===== config.mk =====
export PLATFORM = ihp-sg13g2
export DESIGN_NAME = alu_share_ctrl
export DESIGN_NICKNAME = d
export VERILOG_FILES = /design/src/rtl/alu_share_ctrl.sv
export SDC_FILE = /design/constraint.sdc
export NUM_CORES = 1
export LEC_CHECK = 0
export BUFFER_PORTS_ARGS = -buffer_cell sg13g2_buf_2
export CORE_MARGIN = 22
export CORE_UTILIZATION = 30
export DETAILED_ROUTE_END_ITERATION = 16
export PLACE_DENSITY_LB_ADDON = 0.25
export SYNTH_ARGS = -nofsm -noshare
export SYNTH_HDL_FRONTEND = slang
export SYNTH_SLANG_ARGS = --single-unit

===== constraint.sdc =====
create_clock -name clk -period 4.71 [get_ports clk]
set_input_delay 0.2355 -clock clk [delete_from_list [all_inputs] [get_ports clk]]
set_output_delay 0.2355 -clock clk [all_outputs]
set_load 0.005 [all_outputs]

===== src/rtl/alu_share_ctrl.sv =====
// Shares one external combinational ALU between two valid/ready requesters.
// Optional macro ALU_SHARE_FIXED_PRIO_EN selects fixed priority (req0 wins) instead of round-robin.
module alu_share_ctrl #(
    parameter int WIDTH = 32,
    parameter int OPW   = 3
) (
    input  logic             clk,
    input  logic             reset,

    input  logic             req0_valid,
    output logic             req0_ready,
    input  logic [OPW-1:0]   req0_op,
    input  logic [WIDTH-1:0] req0_a,
    input  logic [WIDTH-1:0] req0_b,

    input  logic             req1_valid,
    output logic             req1_ready,
    input  logic [OPW-1:0]   req1_op,
    input  logic [WIDTH-1:0] req1_a,
    input  logic [WIDTH-1:0] req1_b,

    output logic             resp0_valid,
    input  logic             resp0_ready,
    output logic             resp1_valid,
    input  logic             resp1_ready,

    output logic [WIDTH-1:0] resp_result,
    output logic             resp_zero,
    output logic [WIDTH-1:0] alu_a,
    output logic [WIDTH-1:0] alu_b,
    output logic [OPW-1:0]   alu_op,
    input  logic [WIDTH-1:0] alu_r,

    output logic             busy
);

    localparam logic [1:0] S_IDLE = 2'd0;
    localparam logic [1:0] S_EXEC = 2'd1;
    localparam logic [1:0] S_RESP = 2'd2;

    logic [1:0]       r_state;
    logic [OPW-1:0]   r_op;
    logic [WIDTH-1:0] r_a;
    logic [WIDTH-1:0] r_b;
    logic [WIDTH-1:0] r_result;
    logic             r_zero;
    logic             r_owner;

    logic             w_idle;
    logic             w_win;
    logic             w_accept;
    logic             w_resp_hs;

    // Ready is forced low while reset is asserted, not just after the state settles.
    assign w_idle = (r_state == S_IDLE) && !reset;

`ifdef ALU_SHARE_FIXED_PRIO_EN
    assign w_win = !req0_valid;
`else
    logic r_last_grant;

    assign w_win = (req0_valid && req1_valid) ? ~r_last_grant : req1_valid;

    always_ff @(posedge clk or posedge reset) begin
        if (reset) begin
            r_last_grant <= 1'b1;
        end else if (w_accept) begin
            r_last_grant <= w_win;
        end
    end
`endif

    assign w_accept   = w_idle && (req0_valid || req1_valid);
    assign req0_ready = w_idle && req0_valid && !w_win;
    assign req1_ready = w_idle && req1_valid && w_win;
    assign w_resp_hs  = (r_state == S_RESP) && (r_owner ? resp1_ready : resp0_ready);

    always_ff @(posedge clk or posedge reset) begin
        if (reset) begin
            r_state  <= S_IDLE;
            r_op     <= '0;
            r_a      <= '0;
            r_b      <= '0;
            r_result <= '0;
            r_zero   <= 1'b0;
            r_owner  <= 1'b0;
        end else begin
            case (r_state)
                S_IDLE: begin
                    if (w_accept) begin
                        r_op    <= w_win ? req1_op : req0_op;
                        r_a     <= w_win ? req1_a  : req0_a;
                        r_b     <= w_win ? req1_b  : req0_b;
                        r_owner <= w_win;
                        r_state <= S_EXEC;
                    end
                end
                S_EXEC: begin
                    r_result <= alu_r;
                    r_zero   <= (alu_r == '0);
                    r_state  <= S_RESP;
                end
                S_RESP: begin
                    if (w_resp_hs) begin
                        r_state <= S_IDLE;
                    end
                end
                default: r_state <= S_IDLE;
            endcase
        end
    end

    // ALU inputs come only from the operand registers, so they never follow requester inputs.
    assign alu_a       = r_a;
    assign alu_b       = r_b;
    assign alu_op      = r_op;
    assign resp_result = r_result;
    assign resp_zero   = r_zero;
    assign resp0_valid = (r_state == S_RESP) && !r_owner;
    assign resp1_valid = (r_state == S_RESP) && r_owner;
    assign busy        = (r_state != S_IDLE);

endmodule


# == After elaboration in Yosys (flattened, before gate mapping) ==
# Cells that the tools add are included.
# op_classes
n_div,0
bitwise,1
mux,8
shift,0
n_reduce_logical,19
eq_ne,4
order_cmp,0
mul,0
add_sub_neg,0
# op_table
operator,n
two-way mux 32 bit,2
logical NOT 32 bit,1
logical AND 1 bit,10
one-hot mux 2 bit (3 select lines),1
two-way mux 2 bit,2
inequality test 2 bit (second input constant),2
AND reduction 2 bit,2
logical NOT 1 bit,3
two-way mux 3 bit,1
== test 2 x 1 -> 1 bit (second input constant),1
== test 2 bit (second input constant),1
logical NOT 2 bit,1
two-way mux 1 bit,2
nonzero test 2 bit,1
logical OR 1 bit,1
inverter 1 bit,1
# word_totals
rom_bits,0
n_memories,0
ram_bits,0
latch_bits,0
inputBits,172
out_inout_bits,105
reg_bits,104

# == Longest topological paths before layout ==
# Gate-level depths: netlist of run 1.
# logic_depth
ltp_word,5
mapped_depth,7
ltp_nobuf,6

# == Worst setup path after synthesis of run 1 ==
# Ideal clock, no wire load.
# synth_path
kind,input port to flip-flop
start,input port req0_valid
end,register r_a[14] (netlist: alu_a[14])
arrival_ps,801
required_time_ps,4588
setup_time_ps,122
slack_ps,3788
cell_stages,5
path_cell_list,nand2b_1 -> nand2_2 -> buf_2 -> mux2_1 -> mux2_1
# synth_via
elab_chain_cells,3
elab_cells_between_ends,6
classes_between,mux (2); reduce/logical (4)
# synth_rtl
element,line,source
"start, declared",10,"input logic req0_valid,"
logical AND 1 bit or logical OR 1 bit (tied branches),"62, 73",
two-way mux 1 bit or logical AND 1 bit (tied branches),"62, 73",
two-way mux 32 bit or AND reduction 2 bit (tied branches),--,
"end signal, assigned",92,r_a <= w_win ? req1_a : req0_a;
"end, declared",43,logic [WIDTH-1:0] r_a;
# Several ways; a longest one is shown, not always the timed one.
# A chain may end at the register's enable or synchronous reset.

# == Worst setup path in the final report of run 1 ==
# layout_path
start,register r_state[0]
end,register r_a[2] (netlist: alu_a[2])
# layout_via
elab_chain_cells,4
# layout_rtl
element,line,source
"start, declared",41,logic [1:0] r_state;
"start signal, assigned",80,r_state <= S_IDLE;
"start signal, assigned",95,r_state <= S_EXEC;
"start signal, assigned",101,r_state <= S_RESP;
logical NOT 2 bit *,"55, 88",
logical AND 1 bit,55,assign w_idle = (r_state == S_IDLE) && !reset;
logical AND 1 bit,73,assign w_accept = w_idle && (req0_valid || req1_valid);
AND reduction 2 bit (no line) *,--,
# Mark *: on every way between the ends. The rest lies on a longest branch, timed or not.

==> results of run 1 <==
[worst max-delay path, stage by stage, from the launching register on]
cell      delay, ps
dfrbpq_1        210
nor3_2          160
and3_1          280
buf_1           200
buf_1           170
buf_1           190
buf_1           170
buf_1           170
a22oi_1          90
o21ai_1          50
[layer usage]
| layer | track usage [%] | vias to the layer above | wire length [um] |
|---|---|---|---|
| Metal5 | 0 | - | 0 |
| Metal4 | 0 | 0 | 108 |
| Metal1 | - | 2039 | - |
| Metal2 | 16.18 | 1786 | 11510 |
| Metal3 | 12.40 | 27 | 11500 |
[sequential cells by signal, summed over array words and instances (netlist names)]
register and cells:
alu_a 32, resp_result 32, r_owner 1, r_state 2, resp_zero 1, alu_op 3, alu_b 32, r_last_grant 1
[stage by stage]
step	instance area [um2]	hold slack, ps	cells	power, W	util, %
finish	11590	97.91	695	0.003596	43.17
global route	11590	36.89	695	0.003768	43.17
detailed placement	10790	299.6	670	0.002850	40.22
CTS	11590	79.32	695	0.003634	43.17
global placement	10790	297.0	670	0.002844	40.22
floorplan	8197	289.2	371	0.002333	-
[logic make-up after synthesis]
group	synth area share, %
muxes	17.05
buffers and inverters	6.265
DFF	62.16
AOI/OAI and AO/OA	11.51
and+or+nand+nor	3.011
[final cells by class]
class	instances	share of cell area, %
flip-flops and latches	104	43.97
repair buffers	322	24.49
multi-input cells	195	22.35
clock buffers	17	6.467
inverters	49	2.349
clock inverters	8	0.3758
[cell usage in the layout (no fill, tap or decap), types with 8 or more instances in the layout]
| cell | netlist | layout |
|---|---|---|
| buf_16 | 0 | 16 |
| nor4_1 | 8 | 8 |
| o21ai_1 | 46 | 46 |
| buf_2 | 13 | 276 |
| dfrbpq_1 | 104 | 104 |
| mux2_1 | 77 | 77 |
| a22oi_1 | 45 | 45 |
| inv_1 | 48 | 56 |
| buf_1 | 3 | 46 |
[power breakdown]
group | internal (W) | switching [W]
logic | 0.000514 | 0.000382
clock network | 0.000514 | 0.000256
registers | 0.00178 | 0.000150
total | 0.00281 | 0.000788
[path summary, 6_finish.rpt]
path / from / end / depth (start not counted)
setup / recovery: r_state[0]$_DFFE_PP0P_ / alu_a[2]$_DFFE_PP0P_ / 9
hold / removal: req0_a[4] / alu_a[4]$_DFFE_PP0P_ / 3
hold reg to reg: r_last_grant$_DFFE_PP1P_ / r_last_grant$_DFFE_PP1P_ / 1
min in group asynchronous: reset / alu_a[25]$_DFFE_PP0P_ / 2
max in group asynchronous: reset / alu_b[13]$_DFFE_PP0P_ / 7
setup reg to reg: r_state[0]$_DFFE_PP0P_ / alu_a[2]$_DFFE_PP0P_ / 9
==> impl_metrics.py, run 1 <==
metrics = {
    "outcome": {
        "status": "complete, but fails checks",
        "violations": "max-fanout violations",
    },
    "sta": {
        "drv_fanout": 1,
        "finalMaxSlewViolations": 0,
        "period_minus_slack_ps": 1826,
        "final.setup.worst_slack_ps": 2884,
        "skew_ps": 16.02,
        "worst_pin_slew_ps": 344.8,
        "clock.fmax_mhz": 547.6,
        "slew_headroom_pct": 86.25,
        "period_share_pct": 38.77,
        "hold_viol_final": 0,
        "finalSetupViolCount": 0,
        "fin_setup_tns_ps": 0,
        "rsz0062_at_grt": "no",
    },
    "global_route": {
        "grt_max_degree": 17,
        "first_global_vias": 4385,
        "grt_pass1_wl_um": 33750,
        "grt_use_total_pct": 7.051,
        "antenna_found_initial": 0,
        "grt-ovfl-total": 0,
    },
    "clocking": {
        "clockBufferDepth": 2,
        "cts_hold_buf": 0,
        "clk_pin_slew_ps": 30,
        "htreeDepth": 4,
        "clock-sinks": 104,
        "postCtsSetupBuffers": 0,
        "cts_tree": "built",
        "clk_latency_ps": 310,
        "cts_root_buffer": "buf_8",
        "postCtsResizedCells": 0,
        "cts_inserted_buffers": 17,
    },
    "cells_and_area": {
        "nFillCells": 1640,
        "area_growth_pct": 41.35,
        "multi_input_area_um2": 2589,
        "diodes": 0,
        "final_nets": 861,
        "drive_gt1_share_pct": 42.73,
        "seq_area_um2": 5095,
    },
    "floorplan": {
        "initial_core_util_pct": 30.54,
        "design.die.area_um2": 43810,
        "core.rowCount": 43,
        "core_area_um2": 26840,
        "fp.dieW_um": 209.3,
        "nWellTaps": 0,
        "die_h_um": 209.3,
        "io_pins": 277,
    },
    "placed_design": {
        "dp_hpwl_um": 19610,
        "portBuffers": 276,
        "finalWeightedCongestion": 0.6156,
        "post-place-ws_ps": 2808,
    },
    "routing": {
        "vias": 3852,
        "vias_per_cell": 5.542,
        "route.detailed.drc": 0,
        "wl_um": 23120,
        "drt-initial-drc-count": 137,
        "drtPass1Iterations": 4,
        "detail_route.wl_per_cell_um": 33.26,
        "ant_nets": 0,
    },
    "synthesis": {
        "synth_flop_cell": "dfrbpq_1",
        "ys_seq_area_share_pct": 62.16,
        "synth_top_area_cell": "dfrbpq_1",
        "synth.avg_cell_area_um2": 22.10,
        "syn_area_um2": 8197,
        "syn-num-nets": 543,
        "synth_most_common_cell": "dfrbpq_1",
        "ys_seq_elements": 104,
        "netlist_top_cells_area": "dfrbpq_1 62%, mux2_1 17%, a22oi_1 6.0%",
        "synth.distinct_cells": 22,
        "synthCells": 371,
        "yosysWarnings": 1,
        "yosysTopAreaCellShare_pct": 62.16,
        "yosys-top-cells-count": "104 x dfrbpq_1, 77 x mux2_1, 48 x inv_1, 46 x o21ai_1, 45 x a22oi_1",
    },
    "power_and_ir_drop": {
        "p_per_area_nw_per_um2": 310.4,
        "vdd_drop_max_mv": 3.447,
        "p_leak_nw": 1032,
    },
    "setup_path": {
        "startpoint_type": "flop",
        "crit_fanout": 8,
        "critPathArrivalTime_ps": 1990,
        "path_class": "reg2reg",
        "rrSetupSlack_ps": 2880,
        "required_ps": 4870,
        "endpoint_kind": "flop",
    },
    "run": {
        "drv_cap": 0,
    },
    "worst_hold_path": {
        "min_path_type": "in2reg",
    },
}
Power figures use the tool's default switching activity.
==> run 2, diff against run 1 <==
==> constraint.sdc (replaced) <==
create_clock -name clk -period 1.8 [get_ports clk]
set_input_delay 0.09 -clock clk [delete_from_list [all_inputs] [get_ports clk]]
set_output_delay 0.09 -clock clk [all_outputs]
set_load 0.005 [all_outputs]
==> impl_metrics.py, run 2 (synthesized netlist as in run 1, its figures left out) <==
metrics = {
    "outcome": {
        "status": "complete, but fails checks",
        "violations": "max-fanout violations",
    },
    "placed_design": {
        "portBuffers": 276,
        "dp.cells": 677,
        "finalWeightedCongestion": 0.6202,
        "dp_hpwl_um": 19990,
    },
    "setup_path": {
        "cp.buffers_inverters": 4,
        "cpMostUsedCell": "buf_2",
        "path_cells": "nor3_2, nand2b_2, buf_2, buf_1, buf_2, a22oi_1, o21ai_1, dlygate4sd3_1",
        "required_ps": 1980,
        "startpoint_type": "flop",
        "slowest_delay_ps": 390,
        "path_class": "reg2reg",
        "cp_top_family": "buffers and inverters",
        "endpoint_kind": "flop",
        "critical-path-slowest-cell": "dlygate4sd3_1",
        "crit_fanout": 8,
        "critPathArrivalTime_ps": 1790,
    },
    "floorplan": {
        "initial_core_util_pct": 30.54,
        "nWellTaps": 0,
        "core_area_um2": 26840,
        "fp.dieW_um": 209.3,
        "io_pins": 277,
        "design.die.area_um2": 43810,
        "die_h_um": 209.3,
        "core.rowCount": 43,
    },
    "routing": {
        "wl_metal3_um": 11990,
        "vias_per_cell": 5.482,
        "route.detailed.drc": 0,
        "vias": 4523,
        "drt-initial-drc-count": 165,
        "metal4_length_um": 663,
        "ant_nets": 0,
        "detail_route.wl_per_cell_um": 31.74,
        "wl_um": 26190,
        "wl_metal2_um": 13540,
        "drtPass1Iterations": 4,
    },
    "clocking": {
        "cts_inserted_buffers": 17,
        "cts_tree": "built",
        "clockBufferDepth": 2,
        "clk_pin_slew_ps": 30,
        "htreeDepth": 4,
        "cts_root_buffer": "buf_8",
        "clk_latency_ps": 310,
        "clock-sinks": 104,
    },
    "cells_and_area": {
        "diodes": 0,
        "area_growth_pct": 66.76,
        "final_core_util_pct": 50.93,
        "nFillCells": 1475,
        "mostFrequentLayoutCells": "280 x buf_2, 122 x dlygate4sd3_1, 104 x dfrbpq_1, 77 x mux2_1, 55 x inv_1",
        "fin_cells": 825,
        "final_common_cell": "buf_2",
        "final_nets": 991,
        "drive_gt1_share_pct": 36.85,
    },
    "power_and_ir_drop": {
        "vdd_drop_max_mv": 5.199,
        "p_sw_share_pct": 21.58,
        "switchingPower_w": 0.002198,
        "p_per_area_nw_per_um2": 745.1,
        "p_int_w": 0.007986,
        "clockPowerShare_pct": 19.9,
        "pwr-share-comb_pct": 30.4,
        "seqPwrFrac_pct": 49.7,
        "p_leak_nw": 953.3,
        "total_power_w": 0.01018,
    },
    "global_route": {
        "antenna_found_initial": 0,
        "grt_use_total_pct": 7.912,
        "grt-ovfl-total": 0,
        "grt_pass1_wl_um": 38590,
        "first_global_vias": 5084,
        "grt_max_degree": 17,
    },
    "sta": {
        "drv_fanout": 1,
        "worst_pin_slew_ps": 416.4,
        "period_share_pct": 89.62,
        "rsz0062_at_grt": "no",
        "holdWs_ps": 33.42,
        "finalSetupViolCount": 0,
        "hold_viol_final": 0,
        "skew_ps": 13.15,
        "finalMaxSlewViolations": 0,
        "fin_setup_tns_ps": 0,
        "clock.fmax_mhz": 619.9,
        "period_minus_slack_ps": 1613,
        "slew_headroom_pct": 83.39,
    },
    "run": {
        "drv_cap": 0,
    },
    "worst_hold_path": {
        "min_path_type": "in2reg",
    },
}
==> run 2: worst reg2reg max path, stage delays in order (launching register included) <==
cell and delay [ps]:
dfrbpq_1 210, nor3_2 140, nand2b_2 110, buf_2 150, buf_1 150, buf_2 150
a22oi_1 110, o21ai_1 80, dlygate4sd3_1 390
==> run 2: final cells by class <==
cell class | count | area (um2) | area share (%)
Inverter | 49 | 274.0 | 2.004
Multi-Input combinational cell | 195 | 2589 | 18.94
Clock buffer | 17 | 749.3 | 5.482
Timing Repair Buffer | 452 | 4919 | 35.98
Sequential cell | 104 | 5095 | 37.27
Clock inverter | 8 | 43.55 | 0.3186
==> run 2: through the flow <==
step | setup slack (ps) | cell area (um2)
CTS | 115.0 | 13660
finish | 186.8 | 13670
global placement | 564.2 | 10870
detailed placement | 500.4 | 10870
global route | 42.80 | 13670
floorplan | 592.2 | 8199
==> run 2: power groups by stage <==
stage	Combinational, W	Clock [W]	Sequential, W
2_1_floorplan	0.00108	0	0.00502
3_3_place_gp	0.00240	0	0.00507
3_5_place_dp	0.00242	0	0.00507
4_1_cts	0.00309	0.00207	0.00506
5_1_grt	0.00336	0.00214	0.00515
6_report	0.00310	0.00202	0.00506
==> run 2: worst paths after layout <==
check | depth (start not counted) | startpoint | slack, ps | end
max | 8 | r_state[0]$_DFFE_PP0P_ | 190 | alu_b[29]$_DFFE_PP0P_
min | 3 | resp1_ready | 30 | r_state[1]$_DFFE_PP0P_
max reg2reg | 8 | r_state[0]$_DFFE_PP0P_ | 190 | alu_b[29]$_DFFE_PP0P_
min reg2reg | 1 | r_last_grant$_DFFE_PP1P_ | 310 | r_last_grant$_DFFE_PP1P_
max in group asynchronous | 4 | reset | 1180 | alu_a[16]$_DFFE_PP0P_
min in group asynchronous | 2 | reset | 60 | r_state[1]$_DFFE_PP0P_
==> run 2: per-layer routing <==
| layer | up-vias | GRT usage, % | share of wire [%] |
|---|---|---|---|
| Metal4 | 0 | 0.04025 | 2.5 |
| Metal3 | 98 | 12.88 | 46 |
| Metal2 | 2132 | 19.46 | 52 |
| Metal1 | 2293 | - | - |
| Metal5 | - | 0 | 0 |
==> run 2: repair_timing <==
| action | 4_1_cts | 5_1_grt |
|---|---|---|
| endpoints found under the hold margin | 77 | 0 |
| setup endpoints to repair | 0 | 8 |
| setup buffers | 0 | 1 |
| resized for setup | 0 | 3 |
| hold buffers | 122 | 0 |
==> run 3, diff against run 2 <==
==> constraint.sdc (replaced) <==
create_clock -name clk -period 1.9 [get_ports clk]
set_input_delay 0.095 -clock clk [delete_from_list [all_inputs] [get_ports clk]]
set_output_delay 0.095 -clock clk [all_outputs]
set_load 0.005 [all_outputs]
==> impl_metrics.py, run 3 (synthesized netlist as in run 1, its figures left out) <==
metrics = {
    "run": {
        "drv_cap": 0,
    },
    "setup_path": {
        "critical-path-slowest-cell": "dlygate4sd3_1",
        "path_class": "reg2reg",
        "rrSetupSlack_ps": 200,
        "rr_startpoint": "r_state[0]$_DFFE_PP0P_",
        "crit_fanout": 8,
        "worstSetupStartpoint": "r_state[0]$_DFFE_PP0P_",
        "slowest_delay_ps": 390,
        "cp_top_family": "buffers and inverters",
        "critPathArrivalTime_ps": 1880,
        "endpoint_kind": "flop",
        "path_cells": "nor3_2, nand2b_2, buf_1, buf_1, buf_1, a22oi_1, o21ai_1, dlygate4sd3_1",
        "startpoint_type": "flop",
        "required_ps": 2080,
        "cpMostUsedCell": "buf_1",
        "cp.buffers_inverters": 4,
    },
    "sta": {
        "worst_pin_slew_ps": 404.0,
        "finalSetupViolCount": 0,
        "skew_ps": 2.501,
        "drv_fanout": 1,
        "slew_headroom_pct": 83.89,
        "fin_setup_tns_ps": 0,
        "hold_viol_final": 0,
        "clock.fmax_mhz": 587.6,
        "final.setup.worst_slack_ps": 198.2,
        "rsz0062_at_grt": "no",
        "finalMaxSlewViolations": 0,
        "period_minus_slack_ps": 1702,
        "period_share_pct": 89.57,
    },
    "global_route": {
        "first_global_vias": 4885,
        "grt_pass1_wl_um": 37900,
        "metal3_usage_pct": 12.76,
        "grt_max_degree": 17,
        "grt.busiest_layer": "Metal2",
        "grt-ovfl-total": 0,
        "metal2_usage_pct": 19.12,
        "grt_use_total_pct": 7.802,
        "metal4_usage_pct": 0.03019,
        "antenna_found_initial": 0,
    },
    "routing": {
        "metal4_length_um": 437,
        "drtPass1Iterations": 6,
        "route.detailed.drc": 0,
        "wl_um": 25860,
        "wl_metal3_um": 11840,
        "vias_per_cell": 5.317,
        "ant_nets": 0,
        "wl_metal2_um": 13580,
        "drt-initial-drc-count": 174,
        "vias": 4381,
        "detail_route.wl_per_cell_um": 31.38,
    },
    "placed_design": {
        "post-place-ws_ps": 538.3,
        "portBuffers": 276,
        "dp_hpwl_um": 20390,
        "finalWeightedCongestion": 0.6303,
    },
    "floorplan": {
        "fp.dieW_um": 209.3,
        "core_area_um2": 26840,
        "core.rowCount": 43,
        "design.die.area_um2": 43810,
        "die_h_um": 209.3,
        "io_pins": 277,
        "nWellTaps": 0,
        "initial_core_util_pct": 30.54,
    },
    "power_and_ir_drop": {
        "p_leak_nw": 959.0,
        "seqPwrFrac_pct": 50.1,
        "p_per_area_nw_per_um2": 703.0,
        "total_power_w": 0.009569,
        "clockPowerShare_pct": 19.9,
        "switchingPower_w": 0.002047,
        "p_int_w": 0.007522,
        "p_sw_share_pct": 21.39,
        "pwr-share-comb_pct": 30.0,
        "vdd_drop_max_mv": 6.127,
    },
    "clocking": {
        "clock-sinks": 104,
        "htreeDepth": 4,
        "cts_inserted_buffers": 17,
        "cts_root_buffer": "buf_8",
        "postCtsResizedCells": 0,
        "clockBufferDepth": 2,
        "clk_pin_slew_ps": 30,
        "clk_latency_ps": 300,
        "cts_tree": "built",
    },
    "worst_hold_path": {
        "min_path_type": "in2reg",
        "min_from": "req1_a[2]",
    },
    "cells_and_area": {
        "mostFrequentLayoutCells": "280 x buf_2, 119 x dlygate4sd3_1, 104 x dfrbpq_1, 77 x mux2_1, 55 x inv_1",
        "final_core_util_pct": 50.72,
        "diodes": 0,
        "final_nets": 990,
        "drive_gt1_share_pct": 36.65,
        "area_growth_pct": 66.05,
        "final_common_cell": "buf_2",
    },
    "outcome": {
        "status": "complete, but fails checks",
        "violations": "max-fanout violations",
    },
}
==> run 3: per-layer routing <==
| metal | share of wire (%) | up-vias |
|---|---|---|
| Metal1 | - | 2294 |
| Metal2 | 53 | 2024 |
| Metal3 | 46 | 63 |
| Metal4 | 1.7 | 0 |
| Metal5 | 0 | - |
==> run 3: through the flow <==
step           cells  instance area, um2  hold WS [ps]
3_5_place_dp     677               10850         277.1
3_3_place_gp     677               10850         270.2
5_1_grt          824               13610         10.28
4_1_cts          821               13590        0.6896
6_report         824               13610         19.61
2_1_floorplan    371                8199         205.7
==> run 3: worst reg2reg max path: stages (launching register included) <==
cell and delay (ps):
dfrbpq_1 200, nor3_2 130, nand2b_2 130, buf_1 190
buf_1 170, buf_1 170, a22oi_1 120, o21ai_1 80
dlygate4sd3_1 390
==> run 3: layout make-up <==
cell class / instances / area (um2)
Clock buffer: 17 / 749.3
Clock inverter: 8 / 43.55
Fill cell: 1457 / 13230
Inverter: 49 / 274.0
Multi-Input combinational cell: 195 / 2589
Sequential cell: 104 / 5095
Timing Repair Buffer: 451 / 4861
==> run 3: path summary, 6_finish.rpt <==
kind	cells after the start	endpoint
setup / recovery	8	alu_b[29]$_DFFE_PP0P_
hold / removal	3	alu_a[2]$_DFFE_PP0P_
setup reg to reg	8	alu_b[29]$_DFFE_PP0P_
hold reg to reg	1	r_last_grant$_DFFE_PP1P_
max in group asynchronous	5	resp_result[24]$_DFFE_PP0P_
min in group asynchronous	2	r_state[0]$_DFFE_PP0P_
==> run 3: timing repair <==
item                                    CTS  global route
setup buffers                             0             3
endpoints found under the setup margin    0             1
hold buffers                            119             0
endpoints found under the hold margin    77             0
==> run 3: power groups by stage <==
stage          Combinational, W  Sequential [W]  Clock, W
3_3_place_gp            0.00226         0.00480         0
6_report                0.00287         0.00479   0.00191
4_1_cts                 0.00287         0.00480   0.00195
5_1_grt                 0.00312         0.00487   0.00202
3_5_place_dp            0.00228         0.00481         0
2_1_floorplan           0.00102         0.00475         0
